### src/rtl/water_pump_pkg.sv
// Shared types and helpers for the tank-fill pump sequencer.
package water_pump_pkg;

  typedef enum logic [1:0] {
    IDLE    = 2'd0,
    FILLING = 2'd1,
    HOLDOFF = 2'd2,
    FAULT   = 2'd3
  } pump_state_t;

  localparam int unsigned LEVEL_W  = 3;
  localparam int unsigned N_PROBES = 5;

  // Count of wet probes contiguous from the bottom probe upwards.
  function automatic logic [LEVEL_W-1:0] thermo_level(input logic [N_PROBES-1:0] db);
    logic [LEVEL_W-1:0] n;
    logic               run;
    n   = '0;
    run = 1'b1;
    for (int unsigned i = 0; i < N_PROBES; i++) begin
      if (run && db[i]) n = n + LEVEL_W'(1);
      else              run = 1'b0;
    end
    return n;
  endfunction

endpackage

### src/rtl/water_pump_sequencer_probe_debounce.sv
// One level probe: 2-flop synchroniser, active-low inversion and debounce filter.
module probe_debounce #(
  parameter int unsigned DEBOUNCE_CYCLES = 50000
) (
  input  logic clk,
  input  logic rst_n,
  input  logic raw_n,
  output logic wet
);

  localparam int unsigned CNT_W = (DEBOUNCE_CYCLES > 1) ? $clog2(DEBOUNCE_CYCLES) : 1;
  localparam logic [CNT_W-1:0] CNT_LAST = CNT_W'(DEBOUNCE_CYCLES - 1);

  logic [1:0]       sync;
  logic             wet_raw;
  logic [CNT_W-1:0] cnt;

  assign wet_raw = ~sync[1];

  // Synchroniser resets to the idle-high (dry) pin level so it agrees with wet=0.
  always_ff @(posedge clk or negedge rst_n) begin
    if (!rst_n) begin
      sync <= '1;
      cnt  <= '0;
      wet  <= 1'b0;
    end else begin
      sync <= {sync[0], raw_n};
      if (wet_raw != wet) begin
        if (cnt == CNT_LAST) begin
          wet <= wet_raw;
          cnt <= '0;
        end else begin
          cnt <= cnt + CNT_W'(1);
        end
      end else begin
        cnt <= '0;
      end
    end
  end

endmodule

### src/rtl/water_pump_sequencer.sv
// Tank-fill pump controller: debounced probes, level encoder, hysteresis FSM with watchdog.
// Optional macro LEVEL_CONSISTENCY_CHECK_EN faults on a persistent non-thermometer probe pattern.
module water_pump_sequencer
  import water_pump_pkg::*;
#(
  parameter int unsigned N_SENSORS       = 5,
  parameter int unsigned DEBOUNCE_CYCLES = 50000,
  parameter int unsigned LOW_LEVEL       = 1,
  parameter int unsigned HIGH_LEVEL      = 4,
  parameter int unsigned MIN_OFF_CYCLES  = 250000,
  parameter int unsigned MAX_RUN_CYCLES  = 50000000
) (
  input  logic                 clk,
  input  logic                 rst_n,
  input  logic [N_SENSORS-1:0] sensor_n,
  input  logic                 enable,
  input  logic                 fault_clr,
  output logic                 pump_on,
  output logic [LEVEL_W-1:0]   level,
  output logic [N_SENSORS-1:0] led,
  output logic [1:0]           state,
  output logic                 fault
);

  localparam int unsigned RUN_W = (MAX_RUN_CYCLES > 1) ? $clog2(MAX_RUN_CYCLES) : 1;
  localparam int unsigned OFF_W = (MIN_OFF_CYCLES > 1) ? $clog2(MIN_OFF_CYCLES) : 1;
  localparam logic [RUN_W-1:0]   RUN_LAST = RUN_W'(MAX_RUN_CYCLES - 1);
  localparam logic [OFF_W-1:0]   OFF_LAST = OFF_W'(MIN_OFF_CYCLES - 1);
  localparam logic [LEVEL_W-1:0] LOW_L    = LEVEL_W'(LOW_LEVEL);
  localparam logic [LEVEL_W-1:0] HIGH_L   = LEVEL_W'(HIGH_LEVEL);

  logic [N_SENSORS-1:0] db;
  pump_state_t          state_q, state_d;
  logic [RUN_W-1:0]     run_cnt;
  logic [OFF_W-1:0]     off_cnt;
  logic                 incon;
  logic                 clr_ok;

  for (genvar g = 0; g < N_SENSORS; g++) begin : g_probe
    probe_debounce #(
      .DEBOUNCE_CYCLES(DEBOUNCE_CYCLES)
    ) u_probe (
      .clk   (clk),
      .rst_n (rst_n),
      .raw_n (sensor_n[g]),
      .wet   (db[g])
    );
  end

  assign led   = db;
  assign level = thermo_level(db);
  assign state = state_q;

`ifdef LEVEL_CONSISTENCY_CHECK_EN
  localparam int unsigned BAD_W = (DEBOUNCE_CYCLES > 1) ? $clog2(DEBOUNCE_CYCLES) : 1;
  localparam logic [BAD_W-1:0] BAD_LAST = BAD_W'(DEBOUNCE_CYCLES - 1);

  logic [N_SENSORS-1:0] thermo_mask;
  logic                 non_thermo;
  logic [BAD_W-1:0]     bad_cnt;

  always_comb begin
    thermo_mask = '0;
    for (int unsigned i = 0; i < N_SENSORS; i++) begin
      if (LEVEL_W'(i) < level) thermo_mask[i] = 1'b1;
    end
  end

  assign non_thermo = (db != thermo_mask);

  // bad_cnt holds the number of earlier consecutive bad cycles, saturating at D-1.
  always_ff @(posedge clk or negedge rst_n) begin
    if (!rst_n)               bad_cnt <= '0;
    else if (!non_thermo)     bad_cnt <= '0;
    else if (bad_cnt != BAD_LAST) bad_cnt <= bad_cnt + BAD_W'(1);
  end

  assign incon  = non_thermo && (bad_cnt == BAD_LAST);
  assign clr_ok = fault_clr && !non_thermo;
`else
  assign incon  = 1'b0;
  assign clr_ok = fault_clr;
`endif

  always_comb begin
    state_d = state_q;
    unique case (state_q)
      IDLE: begin
        if (incon)                          state_d = FAULT;
        else if (enable && (level < LOW_L)) state_d = FILLING;
      end
      FILLING: begin
        if ((run_cnt == RUN_LAST) || incon)     state_d = FAULT;
        else if ((level >= HIGH_L) || !enable)  state_d = HOLDOFF;
      end
      HOLDOFF: begin
        if (off_cnt == OFF_LAST) state_d = IDLE;
      end
      FAULT: begin
        if (clr_ok) state_d = HOLDOFF;
      end
      default: state_d = IDLE;
    endcase
  end

  always_ff @(posedge clk or negedge rst_n) begin
    if (!rst_n) begin
      state_q <= IDLE;
      pump_on <= 1'b0;
      fault   <= 1'b0;
    end else begin
      state_q <= state_d;
      pump_on <= (state_d == FILLING);
      fault   <= (state_d == FAULT);
    end
  end

  // Holding each counter at zero outside its state gives the clear-on-entry behaviour.
  always_ff @(posedge clk or negedge rst_n) begin
    if (!rst_n) begin
      run_cnt <= '0;
      off_cnt <= '0;
    end else begin
      if (state_q != FILLING)  run_cnt <= '0;
      else if (run_cnt != '1)  run_cnt <= run_cnt + RUN_W'(1);
      if (state_q != HOLDOFF)  off_cnt <= '0;
      else if (off_cnt != '1)  off_cnt <= off_cnt + OFF_W'(1);
    end
  end

endmodule

### config.mk
export PLATFORM = asap7
export DESIGN_NAME = water_pump_sequencer
export DESIGN_NICKNAME = d
export VERILOG_FILES = /design/src/rtl/water_pump_pkg.sv /design/src/rtl/water_pump_sequencer_probe_debounce.sv /design/src/rtl/water_pump_sequencer.sv
export SDC_FILE = /design/constraint.sdc
export NUM_CORES = 1
export LEC_CHECK = 0
export BUFFER_PORTS_ARGS = -buffer_cell BUFx2_ASAP7_75t_R
export CORE_MARGIN = 1
export CORE_UTILIZATION = 56
export CORNER = TC
export DETAILED_ROUTE_END_ITERATION = 7
export PLACE_DENSITY_LB_ADDON = 0.3
export SYNTH_ARGS = -nofsm -noshare
export SYNTH_HDL_FRONTEND = slang
export SYNTH_SLANG_ARGS = --single-unit
### constraint.sdc
# times in ps, capacitances in fF
create_clock -name clk -period 345 [get_ports clk]
set_clock_uncertainty 5 [all_clocks]
set_input_delay 34.5 -clock clk [delete_from_list [all_inputs] [get_ports clk]]
set_output_delay 34.5 -clock clk [all_outputs]
set_load 2 [all_outputs]
* After elaboration in Yosys (flattened, before gate mapping) *
Index checks and enable logic that the tools add are counted.

operators by class
  eq/ne operators = 21
  add/subtract/negate cells = 11
  reduce and logical (&&, ||, !) cells = 15
  magnitude comparators = 2
  mux-type cells = 29
  bitwise logic cells = 5

operators with widths
  operator               number
  $mux 16                10
  $add 16x1->16 const B  5
  $eq 16x16->1 const B   5
  $mux 26                2
  $mux 18                2
  $add 26x1->26 const B  1
  $eq 26x26->1 const B   1
  $ne 26x26->1 const B   1
  $add 18x1->18 const B  1
  $eq 18x18->1 const B   1
  $ne 18x18->1 const B   1
  $mux 2                 6
  $reduce_and 2->1       5
  $add 3x1->3 const B    3
  $mux 3                 3
  $pmux 2 s4             1
  $eq 2x2->1 const B     3
  $logic_and 1x1->1      5
  $mux 1                 5
  $ne 1x1->1             5
  $not 1->1              5
  $eq 2x1->1 const B     2
  $reduce_bool 2->1      2
  $ge 3x3->1 const B     1
  7 further kinds        7

word-level totals
  input bits = 9
  register bits after elaboration = 143
  word-level logic and storage cells = 103
  output and inout port bits = 12

* Longest topological paths before layout *
Gate-level depths: netlist (run 1).

  depth in word-level cells = 15
  gate-level depth with buffers = 7
  depth with buffers taken out = 7

* Modules after synthesis *
From an unflattened synthesis (run 1), not the netlist that was laid out.

unflattened totals
  cells, all modules = 698
  area, all modules = 108.548 sq um

by module, submodules not included
  module                sequential area each (sq um)  area each (sq um)  instances  cells each
  probe_debounce        7.203                         13.720             5          85
  water_pump_sequencer  18.196                        39.949             1          273

* Worst setup path before layout (run 1) *
No wires, ideal clock.

  kind = register -> register
  start point = register g_probe[4].u_probe.cnt[0]
  end point = register g_probe[4].u_probe.cnt[15]
  slack = -42.5 ps
  buffers on the path = 1
  arrival = 363.8 ps
  library setup time = 18.7 ps
  period minus slack after synthesis = 387.5 ps
  data required time = 321.3 ps
  stages on the path, launching flop included = 8
  cell sequence = DFFASRHQNx1 OR4x1 OR5x1 OR5x1 BUFx3 OR4x1 XOR2x2 AND2x2

on the way
  word-level cells in the longest chain between the ends = 3
  elaborated cells between the ends (all ways) = 4
  those cells by class = add/sub (1); eq/ne (1); mux (2)

RTL lines
  item                                                  line                                                                                  source
  start, declared                                       water_pump_sequencer_probe_debounce.sv:16                                             logic [CNT_W-1:0] cnt;
  start signal, assigned                                water_pump_sequencer_probe_debounce.sv:33                                             cnt <= cnt + CNT_W'(1);
  $add 16x1->16 / $eq 16x16->1 (equally long branches)  water_pump_sequencer_probe_debounce.sv:33, water_pump_sequencer_probe_debounce.sv:29
  $mux 16 (*)                                           water_pump_sequencer_probe_debounce.sv:29                                             if (cnt == CNT_LAST) begin
  $mux 16 (*)                                           water_pump_sequencer_probe_debounce.sv:28                                             if (wet_raw != wet) begin

Mark *: on every way between the ends. The rest lies on a longest branch, timed or not.
A chain may end at the register's enable or synchronous reset.

* Final worst setup path (run 1) *
  start point = register g_probe[4].u_probe.cnt[0]
  end point = register g_probe[4].u_probe.cnt[14]

The elaborated chain is that of the path after synthesis.

==> results_tabular.tex, run 1 <==
\begin{tabular}{lr}
\hline
Metric & Value \\
\hline
\multicolumn{2}{l}{\textbf{Outcome}} \\
Outcome & completed \\
\multicolumn{2}{l}{\textbf{Synthesis}} \\
Mapped Cells & 649 \\
Mapped Avg Cell Area & 0.157 sq um \\
Share of the yosys chip area belonging to registers & 53.3\% \\
Count of yosys warnings during synthesis & 1 \\
Number of storage elements in the synthesis netlist & 143 \\
Count of distinct cell types in the synthesized netlist & 25 \\
Mapped cell area & 102 sq um \\
\multicolumn{2}{l}{\textbf{Floorplanning}} \\
Initial standard-cell utilization of the core & a little under three fifths \\
Count of pins on the block boundary & 21 \\
Width of the die & 15.5 microns \\
CORE AREA & 178 sq um \\
Floorplan die height & 15.5 microns \\
Core Rows & 49 \\
Die outline area & $\sim$240 sq um \\
\multicolumn{2}{l}{\textbf{Detailed routing}} \\
Count of routing violations after the opening detailed-route iteration & 215 \\
Post-Route WL & 1710 microns \\
Residual antenna-violating net count after detailed routing & 0 \\
Routed length per placed instance & approximately 1.7 microns \\
Via-to-Cell Ratio & 6.89 \\
DRC violations left & 0 \\
Number of detailed-routing iterations run before antenna repair & 4 \\
Via count & about 6800 \\
\multicolumn{2}{l}{\textbf{Critical path}} \\
Data required time at the worst endpoint & 404 ps \\
Crit start category & flop \\
Highest net fanout along the worst path & 5 \\
Critical register-to-register path endpoint & g\_probe[4].u\_probe.cnt[14] \\
R2R setup slack & between 4 and 5 ps \\
Worst endpoint data arrival time & around 400 ps \\
Number of cells traversed by the worst register-to-register path & 7 \\
Sort of element at the end of the critical path & flop \\
RR Startpoint & g\_probe[4].u\_probe.cnt[0] \\
Critical Setup Path Class & reg -> reg \\
\multicolumn{2}{l}{\textbf{Pwr}} \\
Power Total & 0.937 mW \\
Pwr Density & 7680 nW/um\^{}2 \\
Worst-case vdd ir drop & 3370 uV \\
Total leakage power & 89.3 nW \\
\multicolumn{2}{l}{\textbf{Clocking}} \\
Master cell of the clock root buffer & BUFx4 \\
Count of H-tree levels built during CTS & 4 \\
CTS sink cnt & 143 \\
Clock latency of the later-clocked register in the worst-skew pair & 87 ps \\
Clock tree from TritonCTS & built \\
Number of CTS-inserted buffers & 17 \\
Longest Clk Path Bufs & 2 \\
Post-cts sizing count & 0 \\
Clock input transition at the sequential cells of the worst setup and hold paths & 15 ps \\
\multicolumn{2}{l}{\textbf{Placement}} \\
Number of buffer cells added on primary ports & 20 \\
Post-DP HPWL & 1200 microns \\
Final weighted congestion in routability-driven placement & 0.567 \\
\multicolumn{2}{l}{\textbf{Layout}} \\
Layout cell share with drive strength beyond 1 & about 28\% \\
Diodes inserted & 0 \\
Final core occ & between 60\% and 70\% \\
Count of nets after finishing & around 890 \\
Area delta synth->final & 19.9\% \\
Number of filler cells placed in the layout & 897 \\
\multicolumn{2}{l}{\textbf{Global routing}} \\
Number of global-route vias before repair & 6370 \\
Pin count of the biggest net entering global routing & 48 \\
First-pass GRT wire length & 2910 microns \\
Total routing usage reported by global routing & 9.04\% \\
Grt ovf & 0 \\
\multicolumn{2}{l}{\textbf{STA}} \\
Tcrit/Tclk final & 98.7\% \\
Fmax achieved & 2.94 GHz \\
Final number of setup-violating endpoints & 0 \\
Final count of pins violating max slew & 0 \\
Setup repair after global routing missed its margin & true \\
Total count of hold-check failures in the final report & 0 \\
Actual slew at the worst max-slew pin & 158 ps \\
Shortest clock period the worst path allows after layout & roughly 340 ps \\
Relative max-transition margin & 50.6\% \\
\multicolumn{2}{l}{\textbf{Min path}} \\
Worst min-delay path category & in -> async \\
\multicolumn{2}{l}{\textbf{Run}} \\
Number of maximum-capacitance violations & 0 \\
\hline
\end{tabular}
stage by stage:
stage          cell area, sq um  worst slack (ps)  setup TNS [ps]  hold WS (ps)  std cells
6_report                    122              4.41               0          1.59        990
5_1_grt                     122             -1.97           -1.97          2.02        990
3_5_place_dp                115              4.48               0          35.0        933
4_1_cts                     122              2.90               0          2.24        988
2_1_floorplan               108             -25.9           -33.1          2.83        791
3_3_place_gp                115              12.2               0          34.9        933
timing repair:
item / CTS / global route
setup buffers: 0 / 2
hold endpoints to repair: 59 / 0
endpoints found under the setup margin: 0 / 4
hold buffers: 24 / 0
critical path, stage by stage (launching register included):
cell,delay [ps]
DFFASRHQNx1,73
OR4x1,45
OR5x1,51
OR5x1,45
BUFx3,27
OR3x1,36
NAND2x1,13
AND3x1,25
per-layer routing:
metal,vias to the layer above,GRT usage (%),wire (microns)
M1,2546,-,-
M3,366,19.3,913
M7,-,0,0
M5,0,1.66,24
M6,0,0,0
M4,25,2.69,134
M2,3884,20.5,635
how the worst max path moves through the flow:
stage	start	to	slack [ps]	depth (start not counted)
6_report	g_probe[4].u_probe.cnt[0]	g_probe[4].u_probe.cnt[14]	4	7
5_1_grt	g_probe[4].u_probe.cnt[0]	g_probe[4].u_probe.cnt[14]	-2	7
4_1_cts	g_probe[4].u_probe.cnt[0]	g_probe[4].u_probe.cnt[14]	3	7
3_5_place_dp	g_probe[4].u_probe.cnt[0]	g_probe[4].u_probe.cnt[14]	4	7
3_3_place_gp	g_probe[4].u_probe.cnt[0]	g_probe[4].u_probe.cnt[14]	12	7
2_1_floorplan	g_probe[4].u_probe.cnt[0]	g_probe[4].u_probe.cnt[15]	-26	7
cell type report:
class / instances / area (sq um) / area share, %
repair buffers: 88 / 7.20 / 5.90
flip-flops and latches: 143 / 54.2 / 44.4
well taps: 98 / 2.86 / 2.34
clock buffers: 24 / 4.61 / 3.78
inverters: 53 / 2.32 / 1.90
tie cells: 143 / 6.25 / 5.13
multi-input cells: 434 / 44.0 / 36.1
clock inverters: 7 / 0.569 / 0.466
placed cells by master (no fill, tap or decap), types with 2 or more instances in the layout:
cell and instances:
BUFx6f 2, OA211x2 3, XOR2x2 27, INVx3 4
BUFx2 44, BUFx8 2, OR4x1 29, OA21x2 14
INVx4 2, OAI21x1 24, INVx1 53, AND3x1 69
AOI21x1 6, AO21x1 22, AND4x1 13, AND5x1 5
NAND2x1 55, AND2x2 38, OR3x1 46, OR5x1 17
BUFx3 42, BUFx10 20, NOR2x1 16, DFFASRHQNx1 143
BUFx4 2, TIEHIx1 143, XNOR2x2 18, OR2x2 29
where the power goes:
| part | internal [mW] | total, mW | switching, mW |
|---|---|---|---|
| combinational | 0.0550 | 0.138 | 0.0827 |
| clock | 0.281 | 0.474 | 0.193 |
| sequential | 0.310 | 0.325 | 0.0156 |
flip-flops by register name (all words and copies together), names as in the netlist:
| signal | count |
|---|---|
| g_probe.u_probe.cnt | 80 |
| run_cnt | 26 |
| off_cnt | 18 |
| g_probe.u_probe.sync | 10 |
| g_probe.u_probe.wet | 5 |
| state | 2 |
| fault | 1 |
| pump_on | 1 |
cells in the mapped netlist:
cell / count / area (sq um)
AND5x1: 5 / 0.583
TIEHIx1: 1 / 0.0437
AND2x2: 38 / 3.32
NOR2x1: 16 / 1.40
OR3x1: 46 / 4.02
AND3x1: 69 / 6.04
OA211x2: 3 / 0.350
BUFx2: 17 / 1.24
AOI21x1: 6 / 0.700
XNOR2x2: 18 / 2.89
XOR2x2: 27 / 4.33
OR2x2: 29 / 2.54
AO21x1: 22 / 1.92
AOI211x1: 1 / 0.175
NAND2x1: 55 / 4.81
OAI21x1: 24 / 2.80
NOR3x1: 1 / 0.160
AO32x1: 1 / 0.117
OR5x1: 17 / 1.98
AND4x1: 13 / 1.33
OR4x1: 29 / 2.96
OA21x2: 14 / 1.43
INVx1: 53 / 2.32
DFFASRHQNx1: 143 / 54.2
BUFx3: 1 / 0.0875
logic make-up (layout without fill, tap and decap cells):
logic type      count (synthesis)  count (layout)  synth area share, %
compound gates                 71              71                 7.36
xor+xnor                       45              45                 7.09
buf+inv                        71             172                 3.58
flops                         143             143                 53.3
other cells                     1             143               0.0430
simple gates                  318             318                 28.6
(Power assumes the default switching activity.)
==> inputs of run 2 (changes only) <==
--- a/config.mk
+++ b/config.mk
@@ -11,6 +11,7 @@
 export CORNER = TC
 export DETAILED_ROUTE_END_ITERATION = 7
 export PLACE_DENSITY_LB_ADDON = 0.3
+export RECOVER_POWER = 25
 export SYNTH_ARGS = -nofsm -noshare
 export SYNTH_HDL_FRONTEND = slang
 export SYNTH_SLANG_ARGS = --single-unit
==> run 2 against run 1 <==
Compared with the run above:
- global-route usage unchanged
- die area unchanged
- power about the same
- critical path depth unchanged
- hold slack improved by 9.8 ps
- sequential power about the same
- maximum frequency unchanged
- via count about the same
- largest cell class unchanged
- highest routed layer unchanged
==> results_tabular.tex, run 2 (synthesized netlist as in run 1, its figures left out) <==
\begin{tabular}{lr}
\hline
Metric & Value \\
\hline
\multicolumn{2}{l}{\textbf{Outcome}} \\
Outcome & completed \\
\multicolumn{2}{l}{\textbf{Detailed routing}} \\
DRC violations left & 0 (unchanged) \\
Via-to-Cell Ratio & 6.89 (about the same) \\
Topmost layer with routed signal wires & M5 \\
Total length of routed M4 wires & 134 microns (unchanged) \\
Via count & 6826 (+0.073\%) \\
Routed length per placed instance & 1.73 microns (unchanged) \\
Number of detailed-routing iterations run before antenna repair & 4 (unchanged) \\
Post-Route WL & 1710 microns (unchanged) \\
Residual antenna-violating net count after detailed routing & 0 (unchanged) \\
Count of routing violations after the opening detailed-route iteration & 215 (unchanged) \\
Detail Route M3 WL & 913 microns (unchanged) \\
M2 Wirelength & 635 microns (unchanged) \\
\multicolumn{2}{l}{\textbf{Clocking}} \\
Clock latency of the later-clocked register in the worst-skew pair & 87 ps (about the same) \\
Number of CTS-inserted buffers & 17 (unchanged) \\
Count of H-tree levels built during CTS & 4 (unchanged) \\
Longest Clk Path Bufs & 2 (unchanged) \\
Clock tree from TritonCTS & built \\
Clock input transition at the sequential cells of the worst setup and hold paths & 16 ps (about the same) \\
Master cell of the clock root buffer & BUFx4 \\
CTS sink cnt & 143 (unchanged) \\
\multicolumn{2}{l}{\textbf{Placement}} \\
Number of buffer cells added on primary ports & 20 (unchanged) \\
Final weighted congestion in routability-driven placement & 0.567 (unchanged) \\
Post-DP HPWL & 1200 microns (unchanged) \\
\multicolumn{2}{l}{\textbf{Critical path}} \\
Number of cells traversed by the worst register-to-register path & 7 (unchanged) \\
Critical path cell sequence & OR4x1 > OR5x1 > OR5x1 > BUFx3 > OR3x1 > NAND2x1 > AND3x1 \\
Critical Setup Path Class & reg -> reg \\
Largest stage delay on the critical path & 73 ps (about the same) \\
Data required time at the worst endpoint & 404 ps (about the same) \\
Crit start category & flop \\
CP most frequent cell & OR5x1 \\
CP delay by family, top & simple AND/OR/NAND/NOR gates \\
Worst path buffer plus inverter count & 1 (unchanged) \\
Slowest cell on the critical path & DFFASRHQNx1 \\
Highest net fanout along the worst path & 5 (unchanged) \\
Worst endpoint data arrival time & 399 ps (about the same) \\
Number of logic stages on the critical path including buffering & 7 (unchanged) \\
Sort of element at the end of the critical path & flop \\
\multicolumn{2}{l}{\textbf{Global routing}} \\
Pin count of the biggest net entering global routing & 48 (unchanged) \\
Total routing usage reported by global routing & 9.04\% (unchanged) \\
Number of global-route vias before repair & 6370 (unchanged) \\
Grt ovf & 0 (unchanged) \\
First-pass GRT wire length & 2910 microns (unchanged) \\
\multicolumn{2}{l}{\textbf{Layout}} \\
Max reg flops & 80 (unchanged) \\
Most flops, register & g\_probe.u\_probe.cnt \\
Count of nets after finishing & 889 (unchanged) \\
Area delta synth->final & 19.8\% (about the same) \\
Leading registers by flop count & g\_probe.u\_probe.cnt x80, run\_cnt x26, off\_cnt x18 \\
Final core occ & 68.5\% (about the same) \\
Diodes inserted & 0 (unchanged) \\
Commonest cells after routing, fill and taps aside & DFFASRHQNx1, TIEHIx1, AND3x1 \\
Layout cell share with drive strength beyond 1 & 27.9\% (unchanged) \\
\multicolumn{2}{l}{\textbf{Pwr}} \\
Power Total & 0.937 mW (about the same) \\
Worst-case vdd ir drop & 3370 uV (about the same) \\
Pwr Density & 7680 nW/um\^{}2 (about the same) \\
Total leakage power & 89.1 nW (-0.25\%) \\
\multicolumn{2}{l}{\textbf{Floorplanning}} \\
Core Rows & 49 (unchanged) \\
Floorplan die height & 15.5 microns (unchanged) \\
Initial standard-cell utilization of the core & 57.2\% (unchanged) \\
CORE AREA & 178 sq um (unchanged) \\
Count of pins on the block boundary & 21 (unchanged) \\
Width of the die & 15.5 microns (unchanged) \\
Die outline area & 240 sq um (unchanged) \\
\multicolumn{2}{l}{\textbf{STA}} \\
Tcrit/Tclk final & 98.7\% (unchanged) \\
Fmax achieved & 2.94 GHz (unchanged) \\
Setup TNS after final layout & 0 ps (unchanged) \\
Final count of pins violating max slew & 0 (unchanged) \\
Total count of hold-check failures in the final report & 0 (unchanged) \\
Hold\_ws & 11.4 ps (+9.83 ps) \\
Setup repair after global routing missed its margin & true \\
Actual slew at the worst max-slew pin & 253 ps (+94.8 ps) \\
Final number of setup-violating endpoints & 0 (unchanged) \\
Relative max-transition margin & 21.0\% (-30 points) \\
Shortest clock period the worst path allows after layout & 341 ps (unchanged) \\
\multicolumn{2}{l}{\textbf{Min path}} \\
Worst min-delay path category & in -> reg \\
Worst hold path cell count & 6 \\
\multicolumn{2}{l}{\textbf{Run}} \\
Number of maximum-capacitance violations & 0 (unchanged) \\
\hline
\end{tabular}
run 2: cell count changes in the layout (fill, tap and decap cells not counted):
cell,previous run,this run
BUFx4,2,1
BUFx2,44,47
BUFx6f,2,1
BUFx3,42,41
run 2: path summary, 6_finish.rpt:
kind	start	slack [ps]	endpoint
worst max-delay path	g_probe[4].u_probe.cnt[0]	4	g_probe[4].u_probe.cnt[14]
min in group asynchronous	rst_n	24	off_cnt[13]
worst min register to register	g_probe[3].u_probe.sync[0]	38	g_probe[3].u_probe.sync[1]
worst min-delay path	enable	11	state[1]
worst max register to register	g_probe[4].u_probe.cnt[0]	4	g_probe[4].u_probe.cnt[14]
max in group asynchronous	rst_n	167	g_probe[4].u_probe.cnt[3]
run 2: area by class of cell:
class	count	area, sq um
sequential	143	54.2
inverter	53	2.32
clock inverter	7	0.569
tap	98	2.86
multi-input combinational	434	44.0
timing repair buffer	88	7.09
tie	143	6.25
clock buffer	24	4.61
fill	898	56.0
run 2: what timing repair did:
action	CTS	global route
setup buffers	0	2
resized for setup	0	0
endpoints found under the setup margin	0	4
hold buffers	24	0
endpoints found under the hold margin	59	0
run 2: through the flow:
step / std cells / setup WS (ps) / instance area (sq um)
after floorplan: 791 / -25.9 / 108
after global placement: 933 / 12.2 / 115
after detailed placement: 933 / 4.48 / 115
after CTS: 988 / 2.90 / 122
after global routing: 990 / -1.97 / 122
final: 990 / 4.41 / 122
run 2: report_power, final:
part	switching [mW]	internal, mW
logic	0.0827	0.0546
registers	0.0156	0.310
clock network	0.193	0.281
total	0.291	0.646
run 2: worst register-to-register path: stages (launching register included):
cell and delay [ps]:
DFFASRHQNx1 73, OR4x1 45, OR5x1 51, OR5x1 45, BUFx3 27, OR3x1 36, NAND2x1 14, AND3x1 26
run 2: layer usage:
| metal | track usage (%) | vias to the layer above |
|---|---|---|
| M1 | - | 2546 |
| M2 | 20.5 | 3889 |
| M3 | 19.3 | 366 |
| M4 | 2.69 | 25 |
| M5 | 1.66 | 0 |
| M6 | 0 | 0 |
| M7 | 0 | - |
==> inputs of run 3 (changes only) <==
--- a/config.mk
+++ b/config.mk
@@ -5,9 +5,10 @@
 export SDC_FILE = /design/constraint.sdc
 export NUM_CORES = 1
 export LEC_CHECK = 0
+export ABC_AREA = 1
 export BUFFER_PORTS_ARGS = -buffer_cell BUFx2_ASAP7_75t_R
 export CORE_MARGIN = 1
-export CORE_UTILIZATION = 56
+export CORE_UTILIZATION = 57
 export CORNER = TC
 export DETAILED_ROUTE_END_ITERATION = 7
 export PLACE_DENSITY_LB_ADDON = 0.3
==> run 3 against run 2 <==
Compared with the run above:
- register-to-register slack improved by 41 ps
- clock-buffer cell count shrank 5
- cell area is 8.0% higher
- power fell by 15%
- utilization down 2.0 points
- via count increased by 4.6%
- routed wire length increased by 4.0%
- synthesized area rose by 12%
- final cell count is 13% higher
- largest power group unchanged
==> results_tabular.tex, run 3 <==
\begin{tabular}{lr}
\hline
Metric & Value \\
\hline
\multicolumn{2}{l}{\textbf{STA}} \\
Fmax achieved & 3.29 GHz (+12\%) \\
Final number of setup-violating endpoints & 0 (unchanged) \\
Final count of pins violating max slew & 0 (unchanged) \\
Tcrit/Tclk final & 88.0\% (-11 points) \\
Setup TNS after final layout & 0 ps (unchanged) \\
Total count of hold-check failures in the final report & 0 (unchanged) \\
Relative max-transition margin & 35.9\% (+15 points) \\
Shortest clock period the worst path allows after layout & 304 ps (-37.1 ps) \\
Actual slew at the worst max-slew pin & 205 ps (-47.7 ps) \\
Setup repair after global routing missed its margin & false \\
\multicolumn{2}{l}{\textbf{Detailed routing}} \\
DRC violations left & 0 (unchanged) \\
Routed length per placed instance & 1.59 microns (-7.8\%) \\
Post-Route WL & 1780 microns (+4.0\%) \\
Via-to-Cell Ratio & 6.39 (-7.3\%) \\
Number of detailed-routing iterations run before antenna repair & 4 (unchanged) \\
Residual antenna-violating net count after detailed routing & 0 (unchanged) \\
Count of routing violations after the opening detailed-route iteration & 114 (-47\%) \\
Via count & 7140 (+4.6\%) \\
\multicolumn{2}{l}{\textbf{Pwr}} \\
Clock share of power & 57.0\% (+6.4 points) \\
Pwr Density & 6040 nW/um\^{}2 (-21\%) \\
Total leakage power & 91.1 nW (+2.3\%) \\
Sw Pwr & 0.255 mW (-13\%) \\
Comb pwr share & 5.9\% (-8.8 points) \\
Seq pwr share & 37.1\% (+2.4 points) \\
Worst-case vdd ir drop & 3600 uV (+6.6\%) \\
Power Total & 0.794 mW (-15\%) \\
Internal power & 0.540 mW (-16\%) \\
Share of total power consumed by net switching & 32.0\% (+0.97 points) \\
\multicolumn{2}{l}{\textbf{Synthesis}} \\
Share of the synthesized area in the top cell type & 47.5\% (-5.8 points) \\
Share of the yosys chip area belonging to registers & 47.5\% (-5.8 points) \\
Flip-flop cell with the highest count after synthesis & DFFASRHQNx1 \\
Number of storage elements in the synthesis netlist & 143 (unchanged) \\
Count of yosys warnings during synthesis & 1 (unchanged) \\
Count of distinct cell types in the synthesized netlist & 34 (+36\%) \\
Most common cell in the netlist & DFFASRHQNx1 \\
Post-synth top cells & DFFASRHQNx1, INVx1, NOR2x1 \\
Mapped Cells & 798 (+23\%) \\
Mapped Avg Cell Area & 0.143 sq um (-8.7\%) \\
Library cell with the largest summed area after synthesis & DFFASRHQNx1 \\
Share of async-settable or async-resettable flops after synthesis & 100\% (unchanged) \\
Most area-consuming cells after synthesis & DFFASRHQNx1, NOR2x1, NAND2x1, INVx1, AND3x1 \\
Mapped cell area & 114 sq um (+12\%) \\
\multicolumn{2}{l}{\textbf{Layout}} \\
Register area & 54.2 sq um (unchanged) \\
Count of nets after finishing & 1009 (+13\%) \\
Leading registers by flop count & g\_probe.u\_probe.cnt x80, run\_cnt x26, off\_cnt x18 \\
Number of filler cells placed in the layout & 1028 (+14\%) \\
Final core occ & 66.5\% (-2.0 points) \\
Diodes inserted & 0 (unchanged) \\
Most flops, register & g\_probe.u\_probe.cnt \\
Commonest cells after routing, fill and taps aside & DFFASRHQNx1, TIEHIx1, INVx1 \\
Layout cell share with drive strength beyond 1 & 19.6\% (-8.3 points) \\
Max reg flops & 80 (unchanged) \\
Area delta synth->final & 15.2\% \\
Design area & 132 sq um (+8.0\%) \\
Area occupied by multi-input gates & 53.2 sq um (+21\%) \\
Count of non-filler cells in the finished layout & 1117 (+13\%) \\
\multicolumn{2}{l}{\textbf{Critical path}} \\
Worst endpoint data arrival time & 264 ps (-135 ps) \\
Critical Setup Path Class & reg -> out \\
Critical path cell sequence & INVx1 > AO21x1 > AO32x1 > BUFx2 \\
Worst path buffer plus inverter count & 2 (+1) \\
Largest stage delay on the critical path & 77 ps (+3 ps) \\
RR Startpoint & off\_cnt[0] \\
Data required time at the worst endpoint & 306 ps (-98 ps) \\
Highest net fanout along the worst path & 5 (unchanged) \\
Slowest cell on the critical path & DFFASRHQNx1 \\
Critical register-to-register path endpoint & off\_cnt[9] \\
CP delay by family, top & flip-flops \\
R2R setup slack & 45 ps (+41 ps) \\
Sort of element at the end of the critical path & primary output \\
Number of cells traversed by the worst register-to-register path & 8 (+1) \\
Crit start category & flop \\
\multicolumn{2}{l}{\textbf{Floorplanning}} \\
Initial standard-cell utilization of the core & 57.7\% (+0.51 points) \\
Core Rows & 52 (+6.1\%) \\
Die outline area & 261 sq um (+8.9\%) \\
Width of the die & 16.2 microns (+4.4\%) \\
Count of pins on the block boundary & 21 (unchanged) \\
CORE AREA & 198 sq um (+11\%) \\
Floorplan die height & 16.2 microns (+4.4\%) \\
\multicolumn{2}{l}{\textbf{Run}} \\
Number of maximum-capacitance violations & 0 (unchanged) \\
\multicolumn{2}{l}{\textbf{Placement}} \\
Number of instances in the placed design & 1061 (+14\%) \\
Cell area after placement & 125 sq um (+8.5\%) \\
Post-DP HPWL & 1270 microns (+6.3\%) \\
Final weighted congestion in routability-driven placement & 0.570 (+0.56\%) \\
Number of buffer cells added on primary ports & 20 (unchanged) \\
\multicolumn{2}{l}{\textbf{Clocking}} \\
Number of CTS-inserted buffers & 17 (unchanged) \\
Clock input transition at the sequential cells of the worst setup and hold paths & 16 ps (about the same) \\
Longest Clk Path Bufs & 2 (unchanged) \\
Clock tree from TritonCTS & built \\
Count of H-tree levels built during CTS & 4 (unchanged) \\
Clock latency of the later-clocked register in the worst-skew pair & 85 ps (-2 ps) \\
Master cell of the clock root buffer & BUFx4 \\
CTS sink cnt & 143 (unchanged) \\
\multicolumn{2}{l}{\textbf{Outcome}} \\
Outcome & completed \\
\multicolumn{2}{l}{\textbf{Global routing}} \\
Number of global-route vias before repair & 6809 (+6.9\%) \\
Total routing usage reported by global routing & 8.70\% (-0.34 points) \\
Grt ovf & 0 (unchanged) \\
Pin count of the biggest net entering global routing & 43 (-10\%) \\
First-pass GRT wire length & 3020 microns (+3.8\%) \\
\multicolumn{2}{l}{\textbf{Min path}} \\
End point of the worst hold path & state[1] \\
Worst hold path cell count & 6 (unchanged) \\
Hold path startpoint & enable \\
Worst min-delay path category & in -> reg \\
\hline
\end{tabular}
-- run 3: changes by cell type in the layout (fill, tap and decap cells not counted), moves of 12 or more --
| cell | previous run | this run |
|---|---|---|
| NOR2x1 | 16 | 107 |
| INVx1 | 53 | 123 |
| BUFx3 | 41 | 5 |
| OR3x1 | 46 | 13 |
| AOI21x1 | 6 | 37 |
| OR4x1 | 29 | 4 |
| OR2x2 | 29 | 6 |
| AO21x1 | 22 | 42 |
| NAND2x1 | 55 | 75 |
| NAND3x1 | 0 | 17 |
| OR5x1 | 17 | 0 |
| AND3x1 | 69 | 57 |
-- run 3: repair_timing --
action	in CTS	in global routing
resized for setup	0	0
hold endpoints to repair	50	0
setup buffers	0	0
hold buffers	24	0
-- run 3: cell type report --
type,instances,area share (%)
Tie cell,143,4.75
Timing Repair Buffer,53,2.99
Clock inverter,13,1.31
Sequential cell,143,41.2
Multi-Input combinational cell,515,40.4
Inverter,127,4.30
Clock buffer,19,2.75
Tap cell,104,2.30
-- run 3: kinds of logic after synthesis --
group / count (synthesis) / synth area share (%)
flops: 143 / 47.5
simple gates: 347 / 29.1
buf+inv: 139 / 5.92
compound gates: 133 / 12.5
xor+xnor: 35 / 4.92
other cells: 1 / 0.0383
-- run 3: power groups by stage --
stage	Combinational (mW)	Clock (mW)	Sequential, mW
final	0.0470	0.453	0.295
after global routing	0.0506	0.475	0.295
after CTS	0.0469	0.458	0.295
after detailed placement	0.0421	0	0.302
after global placement	0.0418	0	0.302
after floorplan	0.0274	0	0.301
-- run 3: per-stage QoR --
stage                     hold WS, ps  worst slack (ps)
after global placement           34.9              51.8
after floorplan                  2.83              61.1
after global routing             2.15              30.2
final                            3.47              41.5
after CTS                       0.694              38.4
after detailed placement         35.0              46.1
-- run 3: worst min-delay path, stage by stage --
cell and delay, ps:
BUFx2 16, INVx1 8, NOR2x1 13, NAND2x1 10
AOI21x1 12, OAI21x1 12
-- run 3: worst max path at each step --
stage	startpoint	cells past startpoint	slack, ps	endpoint
detailed placement	g_probe[0].u_probe.cnt[0]	7	46	g_probe[0].u_probe.cnt[14]
global route	g_probe[2].u_probe.wet	4	30	level[0]
floorplan	off_cnt[0]	9	61	off_cnt[4]
finish	g_probe[2].u_probe.wet	4	41	level[0]
CTS	g_probe[2].u_probe.wet	4	38	level[0]
global placement	g_probe[0].u_probe.cnt[0]	7	52	g_probe[0].u_probe.cnt[14]
-- run 3: routing by layer --
layer	wire length (microns)	up-vias	global-route usage, %
M4	122	35	2.11
M5	30	0	2.00
M3	945	278	18.7
M6	0	0	0
M2	678	4019	19.6
M7	0	-	0
M1	-	2808	-
